## src/rtl/hazard_pkg.sv

```systemverilog
// hazard_pkg: shared types and defaults for the pipeline hazard unit.
package hazard_pkg;
    localparam int REG_AW_DEF = 5;
    typedef enum logic [1:0] {FWD_RF = 2'b00, FWD_W = 2'b01, FWD_M = 2'b10} fwd_sel_e;
    typedef enum logic [1:0] {RUN, MEM_WAIT, HALT} haz_state_e;
endpackage

```

## src/rtl/fwd_select.sv

```systemverilog
// fwd_select: one operand channel's bypass choice, memory stage winning over writeback.
module fwd_select
    import hazard_pkg::*;
#(
    parameter int REG_AW = REG_AW_DEF
) (
    input  logic [REG_AW-1:0] rs_addr,
    input  logic [REG_AW-1:0] m_rd_addr,
    input  logic              m_gpr_wen,
    input  logic [REG_AW-1:0] w_rd_addr,
    input  logic              w_gpr_wen,
    output logic [1:0]        sel
);
    logic m_hit, w_hit;
    assign m_hit = m_gpr_wen && (m_rd_addr != '0) && (m_rd_addr == rs_addr);
    assign w_hit = w_gpr_wen && (w_rd_addr != '0) && (w_rd_addr == rs_addr);
    assign sel   = m_hit ? FWD_M : (w_hit ? FWD_W : FWD_RF);
endmodule

```

## src/rtl/pipeline_hazard_ctrl.sv

```systemverilog
// pipeline_hazard_ctrl: forwarding, load-use stall, redirect flush and memory wait/timeout control.
// Define HAZARD_PERF_EN to build the stall/flush performance counters.
module pipeline_hazard_ctrl
    import hazard_pkg::*;
#(
    parameter int NUM_SRC     = 2,
    parameter int REG_AW      = REG_AW_DEF,
    parameter int MEM_TIMEOUT = 16
) (
    input  logic                      clk,
    input  logic                      reset,
    input  logic [NUM_SRC*REG_AW-1:0] D_rs_addr,
    input  logic [NUM_SRC*REG_AW-1:0] E_rs_addr,
    input  logic [REG_AW-1:0]         E_rd_addr,
    input  logic                      E_is_load,
    input  logic                      E_pc_redirect,
    input  logic [REG_AW-1:0]         M_rd_addr,
    input  logic                      M_gpr_wen,
    input  logic                      M_mem_req,
    input  logic                      M_mem_ready,
    input  logic [REG_AW-1:0]         W_rd_addr,
    input  logic                      W_gpr_wen,
    output logic [2*NUM_SRC-1:0]      E_forward_sel,
    output logic                      F_stall,
    output logic                      D_stall,
    output logic                      E_stall,
    output logic                      M_stall,
    output logic                      D_flush,
    output logic                      E_flush,
    output logic                      W_flush,
    output logic                      halted,
    output logic                      mem_timeout,
    output logic [31:0]               stall_cycles,
    output logic [31:0]               flush_events
);
    localparam int CW = $clog2(MEM_TIMEOUT + 1);
    localparam logic [CW-1:0] LAST = CW'(MEM_TIMEOUT - 1);

    haz_state_e    state, state_nx;
    logic [CW-1:0] wait_cnt, cnt_nx;
    logic          tmo_nx, mem_hold, load_use, d_match, hold_all, redir, lu_stall;

    for (genvar i = 0; i < NUM_SRC; i++) begin : g_fwd
        logic [1:0] sel;
        fwd_select #(.REG_AW(REG_AW)) u_fwd (
            .rs_addr   (E_rs_addr[i*REG_AW +: REG_AW]),
            .m_rd_addr (M_rd_addr),
            .m_gpr_wen (M_gpr_wen),
            .w_rd_addr (W_rd_addr),
            .w_gpr_wen (W_gpr_wen),
            .sel       (sel)
        );
        assign E_forward_sel[2*i +: 2] = reset ? sel : 2'b00;
    end

    always_comb begin
        d_match = 1'b0;
        for (int i = 0; i < NUM_SRC; i++)
            d_match = d_match | (D_rs_addr[i*REG_AW +: REG_AW] == E_rd_addr);
    end

    assign mem_hold = M_mem_req && !M_mem_ready;
    assign load_use = E_is_load && (E_rd_addr != '0) && d_match;
    // Memory hold masks redirect and load-use; they re-present after release.
    assign hold_all = reset && ((state == HALT) || mem_hold);
    assign redir    = reset && !hold_all && E_pc_redirect;
    assign lu_stall = reset && !hold_all && !E_pc_redirect && load_use;

    assign F_stall = hold_all | lu_stall;
    assign D_stall = hold_all | lu_stall;
    assign E_stall = hold_all;
    assign M_stall = hold_all;
    assign W_flush = hold_all;
    assign D_flush = redir;
    assign E_flush = redir | lu_stall;
    assign halted  = (state == HALT);

    always_ff @(posedge clk or negedge reset) begin
        if (!reset) begin
            state       <= RUN;
            wait_cnt    <= '0;
            mem_timeout <= 1'b0;
        end else begin
            state       <= state_nx;
            wait_cnt    <= cnt_nx;
            mem_timeout <= tmo_nx;
        end
    end

    always_comb begin
        state_nx = state;
        cnt_nx   = wait_cnt;
        tmo_nx   = mem_timeout;
        case (state)
            RUN: begin
                if (mem_hold) begin
                    state_nx = MEM_WAIT;
                    cnt_nx   = CW'(1);
                end
            end
            MEM_WAIT: begin
                if (!mem_hold) begin
                    state_nx = RUN;
                    cnt_nx   = '0;
                end else if (wait_cnt == LAST) begin
                    state_nx = HALT;
                    tmo_nx   = 1'b1;
                end else begin
                    cnt_nx = wait_cnt + 1'b1;
                end
            end
            default: ;
        endcase
    end

`ifdef HAZARD_PERF_EN
    logic [31:0] stall_q, flush_q;
    always_ff @(posedge clk or negedge reset) begin
        if (!reset) begin
            stall_q <= '0;
            flush_q <= '0;
        end else begin
            if (F_stall) stall_q <= stall_q + 32'd1;
            if (D_flush | E_flush) flush_q <= flush_q + 32'd1;
        end
    end
    assign stall_cycles = stall_q;
    assign flush_events = flush_q;
`else
    assign stall_cycles = '0;
    assign flush_events = '0;
`endif
endmodule

```

## config.mk

```make
export PLATFORM = asap7
export DESIGN_NAME = pipeline_hazard_ctrl
export DESIGN_NICKNAME = d
export VERILOG_FILES = /design/src/rtl/hazard_pkg.sv /design/src/rtl/fwd_select.sv /design/src/rtl/pipeline_hazard_ctrl.sv
export SDC_FILE = /design/constraint.sdc
export NUM_CORES = 1
export LEC_CHECK = 0
export BUFFER_PORTS_ARGS = -buffer_cell BUFx2_ASAP7_75t_R
export CAP_MARGIN = 0
export CORE_ASPECT_RATIO = 1.25
export CORE_UTILIZATION = 45
export CORNER = TC
export DETAILED_ROUTE_END_ITERATION = 16
export PLACE_DENSITY = 0.93
export RECOVER_POWER = 100
export SLEW_MARGIN = 10
export SYNTH_ARGS = -nofsm -noshare
export SYNTH_HDL_FRONTEND = slang
export SYNTH_SLANG_ARGS = --single-unit
```

## constraint.sdc

```tcl
# times in ps, capacitances in fF
create_clock -name clk -period 640 [get_ports clk]
set_clock_uncertainty 20 [all_clocks]
set_input_delay 160 -clock clk [delete_from_list [all_inputs] [get_ports clk]]
set_output_delay 160 -clock clk [all_outputs]
set_load 5 [all_outputs]
```

==> results of run 1 <==
-- routing by layer --
| layer | track usage | wire length, µm | vias to the layer above | share of wire |
|---|---|---|---|---|
| M1 | - | - | 564 | - |
| M2 | 0.114 | 113 | 713 | 0.25 |
| M3 | 0.141 | 198 | 165 | 0.44 |
| M4 | 0.0526 | 78 | 67 | 0.17 |
| M5 | 0.0681 | 61 | 0 | 0.13 |
| M6 | 0 | 0 | 0 | 0 |
| M7 | 0 | 0 | - | 0 |
-- critical path, cell delays in order --
cell and delay, ps:
BUFx2_ASAP7_75t_R 33, INVx1_ASAP7_75t_R 22, AO221x1_ASAP7_75t_R 45, AOI211x1_ASAP7_75t_R 22
AO21x2_ASAP7_75t_R 27, BUFx2_ASAP7_75t_R 28
-- cell usage after synthesis --
library cell,number
TIEHIx1_ASAP7_75t_R,1
AND4x2_ASAP7_75t_R,1
OR4x2_ASAP7_75t_R,1
AND3x1_ASAP7_75t_R,2
NOR2x1_ASAP7_75t_R,2
AO21x1_ASAP7_75t_R,1
OAI21x1_ASAP7_75t_R,4
DFFASRHQNx1_ASAP7_75t_R,8
OR3x1_ASAP7_75t_R,3
OA211x2_ASAP7_75t_R,2
TIELOx1_ASAP7_75t_R,1
INVx4_ASAP7_75t_R,1
NAND2x1_ASAP7_75t_R,4
INVx1_ASAP7_75t_R,12
AND4x1_ASAP7_75t_R,3
OR4x1_ASAP7_75t_R,4
NOR2x2_ASAP7_75t_R,1
AND2x4_ASAP7_75t_R,1
BUFx3_ASAP7_75t_R,2
AND2x2_ASAP7_75t_R,1
XOR2x2_ASAP7_75t_R,15
OAI22x1_ASAP7_75t_R,2
XNOR2x2_ASAP7_75t_R,15
OR2x2_ASAP7_75t_R,1
AOI21x1_ASAP7_75t_R,2
OA21x2_ASAP7_75t_R,5
OR5x1_ASAP7_75t_R,6
AO21x2_ASAP7_75t_R,1
AO221x1_ASAP7_75t_R,1
AOI211x1_ASAP7_75t_R,3
BUFx2_ASAP7_75t_R,68
AND5x1_ASAP7_75t_R,2
-- flip-flops by register name, indices dropped and copies added, names as in the netlist --
register	cells
mem_timeout	1
state	2
wait_cnt	5
-- final cells by class --
| type | count | area share |
|---|---|---|
| Inverter | 13 | 0.0244 |
| Sequential cell | 8 | 0.130 |
| Tie cell | 72 | 0.135 |
| Clock buffer | 3 | 0.00940 |
| Timing Repair Buffer | 55 | 0.172 |
| Tap cell | 54 | 0.0677 |
| Multi-Input combinational cell | 83 | 0.461 |
-- stage by stage --
stage	power, W	util	instances	hold WS (ps)
finish	0.0000540	0.547	288	39.3
global route	0.0000561	0.547	288	41.1
CTS	0.0000538	0.548	288	39.7
detailed placement	0.0000441	0.543	285	40.2
global placement	0.0000438	0.543	285	39.8
floorplan	0.0000428	-	246	33.8
-- worst max path at each step --
stage,from,depth (start not counted),to,slack [ps]
6_report,reset,6,D_stall,120
5_1_grt,reset,6,F_stall,114
4_1_cts,reset,6,D_stall,121
3_5_place_dp,reset,6,D_stall,123
3_3_place_gp,reset,6,D_stall,127
2_1_floorplan,D_rs_addr[1],5,F_stall,142
-- power by group --
| part | switching (W) | total, W | internal, W |
|---|---|---|---|
| sequential | 0.000000000103 | 0.0000109 | 0.0000109 |
| combinational | 0.0000212 | 0.0000334 | 0.0000122 |
| clock | 0.00000496 | 0.00000975 | 0.00000480 |
-- cells by family (layout without fill, tap and decap cells) --
| kind of cell | Yosys count | count (layout) | share of synthesized area |
|---|---|---|---|
| buffers and inverters | 83 | 71 | 0.293 |
| AND/OR/NAND/NOR | 32 | 32 | 0.169 |
| XOR/XNOR | 30 | 30 | 0.246 |
| AO/OA/AOI/OAI | 21 | 21 | 0.133 |
| flip-flops | 8 | 8 | 0.155 |
| other | 2 | 72 | 0.00447 |
==> metrics.log, run 1 <==
[metrics] status: finished clean
[metrics] synthesized area: 19.6 µm²
[metrics] number of register bits inferred by synthesis: 8
[metrics] Max-Cap Viols: 0
[metrics] initial drt markers: 10
[metrics] pin count of the biggest net entering global routing: 13
[metrics] final-layout setup total negative slack: 0 ps
[metrics] Placer Congestion: 0.531
[metrics] Yosys top cell by area: BUFx2_ASAP7_75t_R
[metrics] deepest clock path buffer count: 2
[metrics] average vias per placed instance: 5.24
[metrics] P per Cell Area: 2320 mW/mm²
[metrics] WL/cell: 1.57 µm
[metrics] die span in y: between 9 and 10 µm
[metrics] setup repair after global routing missed its margin: no
[metrics] count of hold buffers inserted by post-cts repair: 0
[metrics] register area: 3.03 µm²
[metrics] share of post-route cells with drive strength above 1: 0.436
[metrics] Final min period: 520 ps
[metrics] post-layout instance area: approximately 23 µm²
[metrics] crit share post-route: 0.812
[metrics] Netlist cell types: 32
[metrics] Buffers on Ports: between 50 and 60
[metrics] Top Ports: 120
[metrics] most frequent standard cell in the layout excluding fill and tap cells: TIELOx1_ASAP7_75t_R
[metrics] DIE AREA: 74.1 µm²
[metrics] R2R Path Start: state[1]$_DFFE_PN0P_
[metrics] hold violation total from the final report: 0
[metrics] Sink Count: 8
[metrics] Filler cells: between 200 and 250
[metrics] Hold Path Depth: 1
[metrics] Worst EP arrival: 340 ps
[metrics] worst setup slack after placement: 123 ps
[metrics] required time reported for the critical path endpoint: 460 ps
[metrics] worst setup path class: input port to output pin
[metrics] Setup violations, final: 0
[metrics] post-layout net count: about 280
[metrics] clock transition at the registers of the reported paths: ~15 ps
[metrics] area of the multi-input gates: 10.7 µm²
[metrics] maximum clock rate: 1920 MHz
[metrics] actual slew at the worst max-slew pin: 73.8 ps
[metrics] maximum level of the CTS H-tree: 1
[metrics] kind of end point of the critical path: output pin
[metrics] Critical Path Source Type: input port
[metrics] P&R area growth vs syn: 18.8%
[metrics] portion of the post-synthesis area used by sequential elements: 0.155
[metrics] total length of routed wires: 452 µm
[metrics] instance area at placement: roughly 23 µm²
[metrics] start point of the worst min-delay path: mem_timeout$_DFFE_PN0P_
[metrics] total global routing track utilization: 0.0754
[metrics] count of instances resized after the clock tree is built: 0
[metrics] total inserted antenna cells: 0
[metrics] Max Slew Vio Count: 0
[metrics] share of Yosys cell area claimed by the top area cell type: 0.253
[metrics] warnings from Yosys: 1
[metrics] relative slew slack: 0.769
[metrics] width of the die: approximately 8 µm
[metrics] number of buffers created by CTS: 3
[metrics] TritonCTS clock tree: done
[metrics] starting utilization of the core area: 0.461
[metrics] Reg2Reg Setup Slack: 392 ps
[metrics] number of iterations in the first detailed-routing pass: 2
[metrics] biggest area contributors in the synthesized netlist: BUFx2_ASAP7_75t_R (25%), DFFASRHQNx1_ASAP7_75t_R (15%), XNOR2x2_ASAP7_75t_R (12%), XOR2x2_ASAP7_75t_R (12%), OR5x1_ASAP7_75t_R (3.6%)
[metrics] commonest cells after routing, fill and taps aside: TIELOx1_ASAP7_75t_R (64), BUFx2_ASAP7_75t_R (58), XNOR2x2_ASAP7_75t_R (15), XOR2x2_ASAP7_75t_R (15), INVx1_ASAP7_75t_R (13)
[metrics] worst min-delay path endpoint: mem_timeout$_DFFE_PN0P_
[metrics] antenna-violating nets left: 0
[metrics] placed wire-length estimate: 413 µm
[metrics] Core Region: 42.5 µm²
[metrics] maximum fanout count along the critical path: 12
[metrics] clk root buf: BUFx2_ASAP7_75t_R
[metrics] standard-cell row count: 27
[metrics] instance count of the mapped netlist: 176
[metrics] Leakage: roughly 16 nW
[metrics] # DRC: 0
[metrics] gr ovfl total: 0
[metrics] global-route wire length before repair: 689 µm
[metrics] average cell area after synthesis: 0.111 µm²
[metrics] Min-Delay Path Class: register to register
[metrics] Post-CTS Setup Repair Bufs: 0
[metrics] reg-to-reg critical path endpoint: wait_cnt[2]$_DFFE_PN0P_
[metrics] final critical-path setup slack: between 100 and 150 ps
[metrics] number of global-route vias before repair: ~1700
[metrics] worst-skew pair later-pin latency: approximately 37 ps
[metrics] FF-to-FF path depth: 4
[metrics] IR Drop Worst-Case VDD: 1120 µV
[metrics] number of vias after detailed routing: 1509
Power figures use the tool's default switching activity.
==> inputs of run 2 (changes only) <==
CORE_UTILIZATION = 42   (was 45)
PLACE_DENSITY = 0.88   (was 0.93)
clock period = 550 ps   (was 640 ps; I/O delays follow)
==> metrics.log, run 2 (synthesis results as in run 1) <==
[metrics] worst-skew pair later-pin latency: 38 ps (about the same)
[metrics] worst setup path class: input port to output pin
[metrics] Max-Cap Viols: 0 (unchanged)
[metrics] DIE AREA: 78.1 µm² (+5.5%)
[metrics] initial drt markers: 18 (+8)
[metrics] starting utilization of the core area: 0.444 (-0.0165)
[metrics] width of the die: 8.11 µm (+2.6%)
[metrics] status: finished clean
[metrics] register area: 3.03 µm² (unchanged)
[metrics] Post-CTS Setup Repair Bufs: 0 (unchanged)
[metrics] actual slew at the worst max-slew pin: 73.2 ps (-0.626 ps)
[metrics] required time reported for the critical path endpoint: 393 ps (-68 ps)
[metrics] relative slew slack: 0.771 (+0.00196)
[metrics] Sink Count: 8 (unchanged)
[metrics] P per Cell Area: 2690 mW/mm² (+16%)
[metrics] clk root buf: BUFx2_ASAP7_75t_R
[metrics] count of hold buffers inserted by post-cts repair: 0 (unchanged)
[metrics] post-layout net count: 279 (unchanged)
[metrics] Min-Delay Path Class: register to register
[metrics] most frequent standard cell in the layout excluding fill and tap cells: TIELOx1_ASAP7_75t_R
[metrics] clock transition at the registers of the reported paths: 15 ps (about the same)
[metrics] maximum level of the CTS H-tree: 1 (unchanged)
[metrics] register with the most flip-flops: wait_cnt
[metrics] WL/cell: 1.48 µm (-6.0%)
[metrics] gr ovfl total: 0 (unchanged)
[metrics] # DRC: 0 (unchanged)
[metrics] standard-cell row count: 27 (unchanged)
[metrics] max reg flops: 5 (unchanged)
[metrics] number of iterations in the first detailed-routing pass: 2 (unchanged)
[metrics] crit share post-route: 0.860
[metrics] area of the multi-input gates: 10.7 µm² (unchanged)
[metrics] maximum clock rate: 2110 MHz
[metrics] Post-Route Utilization: 0.528 (-0.0195)
[metrics] P&R area growth vs syn: 18.8% (unchanged)
[metrics] Final min period: 473 ps
[metrics] TritonCTS clock tree: done
[metrics] Top Ports: 120 (unchanged)
[metrics] Critical Path Source Type: input port
[metrics] maximum fanout count along the critical path: 12 (unchanged)
[metrics] share of post-route cells with drive strength above 1: 0.436 (unchanged)
[metrics] placed wire-length estimate: 393 µm (-4.9%)
[metrics] Placer Congestion: 0.538 (+1.3%)
[metrics] Leakage: 15.8 nW (unchanged)
[metrics] Filler cells: 238 (-4.4%)
[metrics] kind of end point of the critical path: output pin
[metrics] Buffers on Ports: 55 (unchanged)
[metrics] worst setup slack after placement: 79.4 ps (-43.6 ps)
[metrics] total length of routed wires: 425 µm (-6.0%)
[metrics] largest registers in the final layout: wait_cnt (5), state (2), mem_timeout (1)
[metrics] pin count of the biggest net entering global routing: 13 (unchanged)
[metrics] total inserted antenna cells: 0 (unchanged)
[metrics] number of vias after detailed routing: 1480 (-1.9%)
[metrics] Max Slew Vio Count: 0 (unchanged)
[metrics] IR Drop Worst-Case VDD: 550 µV (-51%)
[metrics] final-layout setup total negative slack: 0 ps (unchanged)
[metrics] number of buffers created by CTS: 3 (unchanged)
[metrics] count of instances resized after the clock tree is built: 0 (unchanged)
[metrics] Core Region: 44.1 µm² (+3.7%)
[metrics] setup repair after global routing missed its margin: no
[metrics] commonest cells after routing, fill and taps aside: TIELOx1_ASAP7_75t_R (64), BUFx2_ASAP7_75t_R (58), XNOR2x2_ASAP7_75t_R (15), XOR2x2_ASAP7_75t_R (15), INVx1_ASAP7_75t_R (13)
[metrics] antenna-violating nets left: 0 (unchanged)
[metrics] die span in y: 9.63 µm (+2.8%)
[metrics] total global routing track utilization: 0.0665 (-0.00888)
[metrics] Worst EP arrival: 315 ps (-25 ps)
[metrics] average vias per placed instance: 5.14 (-1.9%)
[metrics] hold violation total from the final report: 0 (unchanged)
[metrics] deepest clock path buffer count: 2 (unchanged)
[metrics] number of global-route vias before repair: 1631 (-1.7%)
[metrics] global-route wire length before repair: 664 µm (-3.6%)
[metrics] total power draw: 0.0000625 W (+16%)
[metrics] Setup violations, final: 0 (unchanged)
[metrics] final critical-path setup slack: 77.2 ps (-43.0 ps)
-- run 2: cell counts in the layout (fill, tap and decap cells not counted) --
No cell type changed its count.
-- run 2: layout make-up --
cell class,instances,share of cell area
Tie cell,72,0.135
Timing Repair Buffer,55,0.172
Clock buffer,3,0.00940
Sequential cell,8,0.130
Tap cell,54,0.0677
Inverter,13,0.0244
Multi-Input combinational cell,83,0.461
-- run 2: critical path, stage by stage --
cell and delay, ps:
BUFx2_ASAP7_75t_R 33, INVx1_ASAP7_75t_R 20, AO221x1_ASAP7_75t_R 44, AOI211x1_ASAP7_75t_R 22, AO21x2_ASAP7_75t_R 27, BUFx2_ASAP7_75t_R 28
-- run 2: final timing paths --
| check | depth (start not counted) | slack (ps) | start | to |
|---|---|---|---|---|
| setup / recovery | 6 | 77 | reset | D_stall |
| hold / removal | 1 | 37 | mem_timeout$_DFFE_PN0P_ | mem_timeout$_DFFE_PN0P_ |
| setup reg to reg | 4 | 305 | state[1]$_DFFE_PN0P_ | wait_cnt[2]$_DFFE_PN0P_ |
| hold reg to reg | 1 | 37 | mem_timeout$_DFFE_PN0P_ | mem_timeout$_DFFE_PN0P_ |
| max in group asynchronous | 1 | 416 | reset | state[0]$_DFFE_PN0P_ |
| min in group asynchronous | 1 | 79 | reset | mem_timeout$_DFFE_PN0P_ |
-- run 2: power breakdown --
group | switching [W] | internal [W] | total (W)
Combinational | 0.0000244 | 0.0000142 | 0.0000386
Clock | 0.00000570 | 0.00000557 | 0.0000113
Sequential | 0.000000000127 | 0.0000127 | 0.0000127
Total | 0.0000301 | 0.0000324 | 0.0000625
-- run 2: stage by stage --
stage	cell area [µm²]	hold slack [ps]	instances
finish	23.3	36.7	288
global placement	23.1	36.7	285
floorplan	22.6	33.8	246
detailed placement	23.1	37.5	285
global route	23.3	38.1	288
CTS	23.3	37.0	288
-- run 2: metal layers --
| layer | GRT usage | wire [µm] |
|---|---|---|
| M2 | 0.0978 | 115 |
| M3 | 0.120 | 174 |
| M4 | 0.0566 | 69 |
| M5 | 0.0610 | 66 |
| M6 | 0 | 0 |
| M7 | 0 | 0 |
==> inputs of run 3 (changes only) <==
--- a/constraint.sdc
+++ b/constraint.sdc
@@ -5,2 +5,2 @@
 set_output_delay 137.5 -clock clk [all_outputs]
-set_load 5 [all_outputs]
+set_load 1 [all_outputs]
==> metrics.log, run 3 (synthesis results as in run 1) <==
[metrics] reg-to-reg critical path endpoint: wait_cnt[1]$_DFFE_PN0P_
[metrics] Core Region: 44.1 µm² (unchanged)
[metrics] peak per-stage delay on the critical path: 44 ps (about the same)
[metrics] Filler cells: 241 (+1.3%)
[metrics] total length of routed wires: 440 µm (+3.5%)
[metrics] width of the die: 8.11 µm (unchanged)
[metrics] WL/cell: 1.53 µm (+3.5%)
[metrics] post-layout net count: 279 (unchanged)
[metrics] final-layout setup total negative slack: 0 ps (unchanged)
[metrics] Min-Delay Path Class: register to register
[metrics] deepest clock path buffer count: 2 (unchanged)
[metrics] M3 WL post-DR: 189 µm (+8.6%)
[metrics] worst-skew pair later-pin latency: 39 ps (about the same)
[metrics] start point of the worst min-delay path: mem_timeout$_DFFE_PN0P_
[metrics] placed wire-length estimate: 406 µm (+3.4%)
[metrics] starting utilization of the core area: 0.444 (unchanged)
[metrics] NetSw: 0.0000178 W (-41%)
[metrics] clk root buf: BUFx2_ASAP7_75t_R
[metrics] Max-Cap Viols: 0 (unchanged)
[metrics] status: finished clean
[metrics] Post-CTS Setup Repair Bufs: 0 (unchanged)
[metrics] Placer Congestion: 0.536 (-0.32%)
[metrics] number of global-route vias before repair: 1656 (+1.5%)
[metrics] count of hold buffers inserted by post-cts repair: 0 (unchanged)
[metrics] TritonCTS clock tree: done
[metrics] FF-to-FF path depth: 3 (-1)
[metrics] R2R Path Start: wait_cnt[2]$_DFFE_PN0P_
[metrics] DIE AREA: 78.1 µm² (unchanged)
[metrics] M4 routed wirelength: 79 µm (+14%)
[metrics] Switching Share: 0.355 (-0.126)
[metrics] Top Ports: 120 (unchanged)
[metrics] master of the slowest instance on the critical path: AO221x1_ASAP7_75t_R
[metrics] largest registers in the final layout: wait_cnt (5), state (2), mem_timeout (1)
[metrics] number of buffers created by CTS: 3 (unchanged)
[metrics] die span in y: 9.63 µm (unchanged)
[metrics] # DRC: 0 (unchanged)
[metrics] relative slew slack: 0.767 (-0.00477)
[metrics] required time reported for the critical path endpoint: 393 ps (about the same)
[metrics] Worst EP arrival: 305 ps (-11 ps)
[metrics] P&R area growth vs syn: 18.8% (unchanged)
[metrics] worst setup path startpoint: reset
[metrics] Setup violations, final: 0 (unchanged)
[metrics] worst setup path class: input port to output pin
[metrics] IR Drop Worst-Case VDD: 440 µV (-20%)
[metrics] M2 wire length: 112 µm (-2.6%)
[metrics] clock network power share: 0.231 (+0.051)
[metrics] most frequent standard cell in the layout excluding fill and tap cells: TIELOx1_ASAP7_75t_R
[metrics] maximum clock rate: 2160 MHz (+2.3%)
[metrics] most used cell, CP: BUFx2_ASAP7_75t_R
[metrics] antenna-violating nets left: 0 (unchanged)
[metrics] combinational fraction of design power: 0.517 (-0.100)
[metrics] pin count of the biggest net entering global routing: 13 (unchanged)
[metrics] Hold Path Depth: 1 (unchanged)
[metrics] gr ovfl total: 0 (unchanged)
[metrics] Sink Count: 8 (unchanged)
[metrics] Reg2Reg Setup Slack: 304 ps (about the same)
[metrics] total global routing track utilization: 0.0696 (+0.00309)
[metrics] hold violation total from the final report: 0 (unchanged)
[metrics] number of iterations in the first detailed-routing pass: 3 (+1)
[metrics] crit share post-route: 0.840 (-0.0194)
[metrics] setup repair after global routing missed its margin: no
[metrics] actual slew at the worst max-slew pin: 74.7 ps (+1.52 ps)
[metrics] register with the most flip-flops: wait_cnt
[metrics] number of vias after detailed routing: 1509 (+2.0%)
[metrics] commonest cells after routing, fill and taps aside: TIELOx1_ASAP7_75t_R (64), BUFx2_ASAP7_75t_R (58), XNOR2x2_ASAP7_75t_R (15), XOR2x2_ASAP7_75t_R (15), INVx1_ASAP7_75t_R (13)
[metrics] worst hold slack: 36.6 ps (-0.0668 ps)
[metrics] share of post-route cells with drive strength above 1: 0.436 (unchanged)
[metrics] maximum level of the CTS H-tree: 1 (unchanged)
[metrics] Leakage: 15.8 nW (unchanged)
[metrics] total inserted antenna cells: 0 (unchanged)
[metrics] count of instances resized after the clock tree is built: 0 (unchanged)
[metrics] Int Pwr: 0.0000324 W (about the same)
[metrics] share of power burned in registers: 0.252 (+0.049)
[metrics] P per Cell Area: 2160 mW/mm² (-20%)
[metrics] Crit path buffers/inverters: 3 (unchanged)
[metrics] global-route wire length before repair: 693 µm (+4.4%)
[metrics] clock transition at the registers of the reported paths: 14 ps (about the same)
[metrics] Critical Path Source Type: input port
[metrics] average vias per placed instance: 5.24 (+2.0%)
[metrics] list of cells traversed by the critical path: BUFx2 > INVx1 > AO221x1 > AOI211x1 > AO21x2 > BUFx2
[metrics] Max Slew Vio Count: 0 (unchanged)
[metrics] Final min period: 462 ps (-10.6 ps)
[metrics] standard-cell row count: 27 (unchanged)
[metrics] maximum fanout count along the critical path: 12 (unchanged)
[metrics] kind of end point of the critical path: output pin
[metrics] category of cells accounting for the largest share of critical-path delay: compound AO/OA/AOI/OAI gates
[metrics] max reg flops: 5 (unchanged)
[metrics] worst min-delay path endpoint: mem_timeout$_DFFE_PN0P_
[metrics] initial drt markers: 8 (-10)
[metrics] Buffers on Ports: 55 (unchanged)
[run 3: layout make-up]
| cell class | instances | area [µm²] | share of cell area |
|---|---|---|---|
| Multi-Input combinational cell | 83 | 10.7 | 0.461 |
| Timing Repair Buffer | 55 | 4.01 | 0.172 |
| Tie cell | 72 | 3.15 | 0.135 |
| Sequential cell | 8 | 3.03 | 0.130 |
| Tap cell | 54 | 1.57 | 0.0677 |
| Inverter | 13 | 0.569 | 0.0244 |
| Clock buffer | 3 | 0.219 | 0.00940 |
[run 3: how the worst max path moves through the flow]
stage               to  slack (ps)  cells after the start
3_5_place_dp   D_stall          88                      6
2_1_floorplan  F_stall         120                      5
5_1_grt        D_stall          80                      6
3_3_place_gp   F_stall          90                      6
6_report       D_stall          88                      6
4_1_cts        D_stall          87                      6
[run 3: worst register-to-register path, stage delays in order, from the launching register on]
cell	delay, ps
DFFASRHQNx1_ASAP7_75t_R	83
OR5x1_ASAP7_75t_R	80
AOI211x1_ASAP7_75t_R	22
OR3x1_ASAP7_75t_R	21
[run 3: power groups by stage]
stage,Clock [W],Combinational (W),Sequential (W)
5_1_grt,0.0000124,0.0000274,0.0000127
2_1_floorplan,0,0.0000238,0.0000130
4_1_cts,0.0000117,0.0000255,0.0000127
3_5_place_dp,0,0.0000255,0.0000130
3_3_place_gp,0,0.0000253,0.0000130
6_report,0.0000116,0.0000260,0.0000127
[run 3: metrics by stage]
| step | instance area, µm² | util | power [W] | cells | setup WS (ps) |
|---|---|---|---|---|---|
| after global routing | 23.3 | 0.528 | 0.0000524 | 288 | 80.0 |
| after floorplan | 22.6 | - | 0.0000368 | 246 | 120 |
| final | 23.3 | 0.528 | 0.0000502 | 288 | 87.8 |
| after global placement | 23.1 | 0.524 | 0.0000382 | 285 | 90.5 |
| after CTS | 23.3 | 0.529 | 0.0000499 | 288 | 86.8 |
| after detailed placement | 23.1 | 0.524 | 0.0000385 | 285 | 88.5 |
[run 3: per-layer routing]
metal  part of all wire  up-vias  track usage
M7                    0        -            0
M6                    0        2            0
M5                 0.13        2       0.0525
M4                 0.18       66       0.0608
M3                 0.43      162        0.131
M2                 0.25      713        0.103
M1                    -      564            -
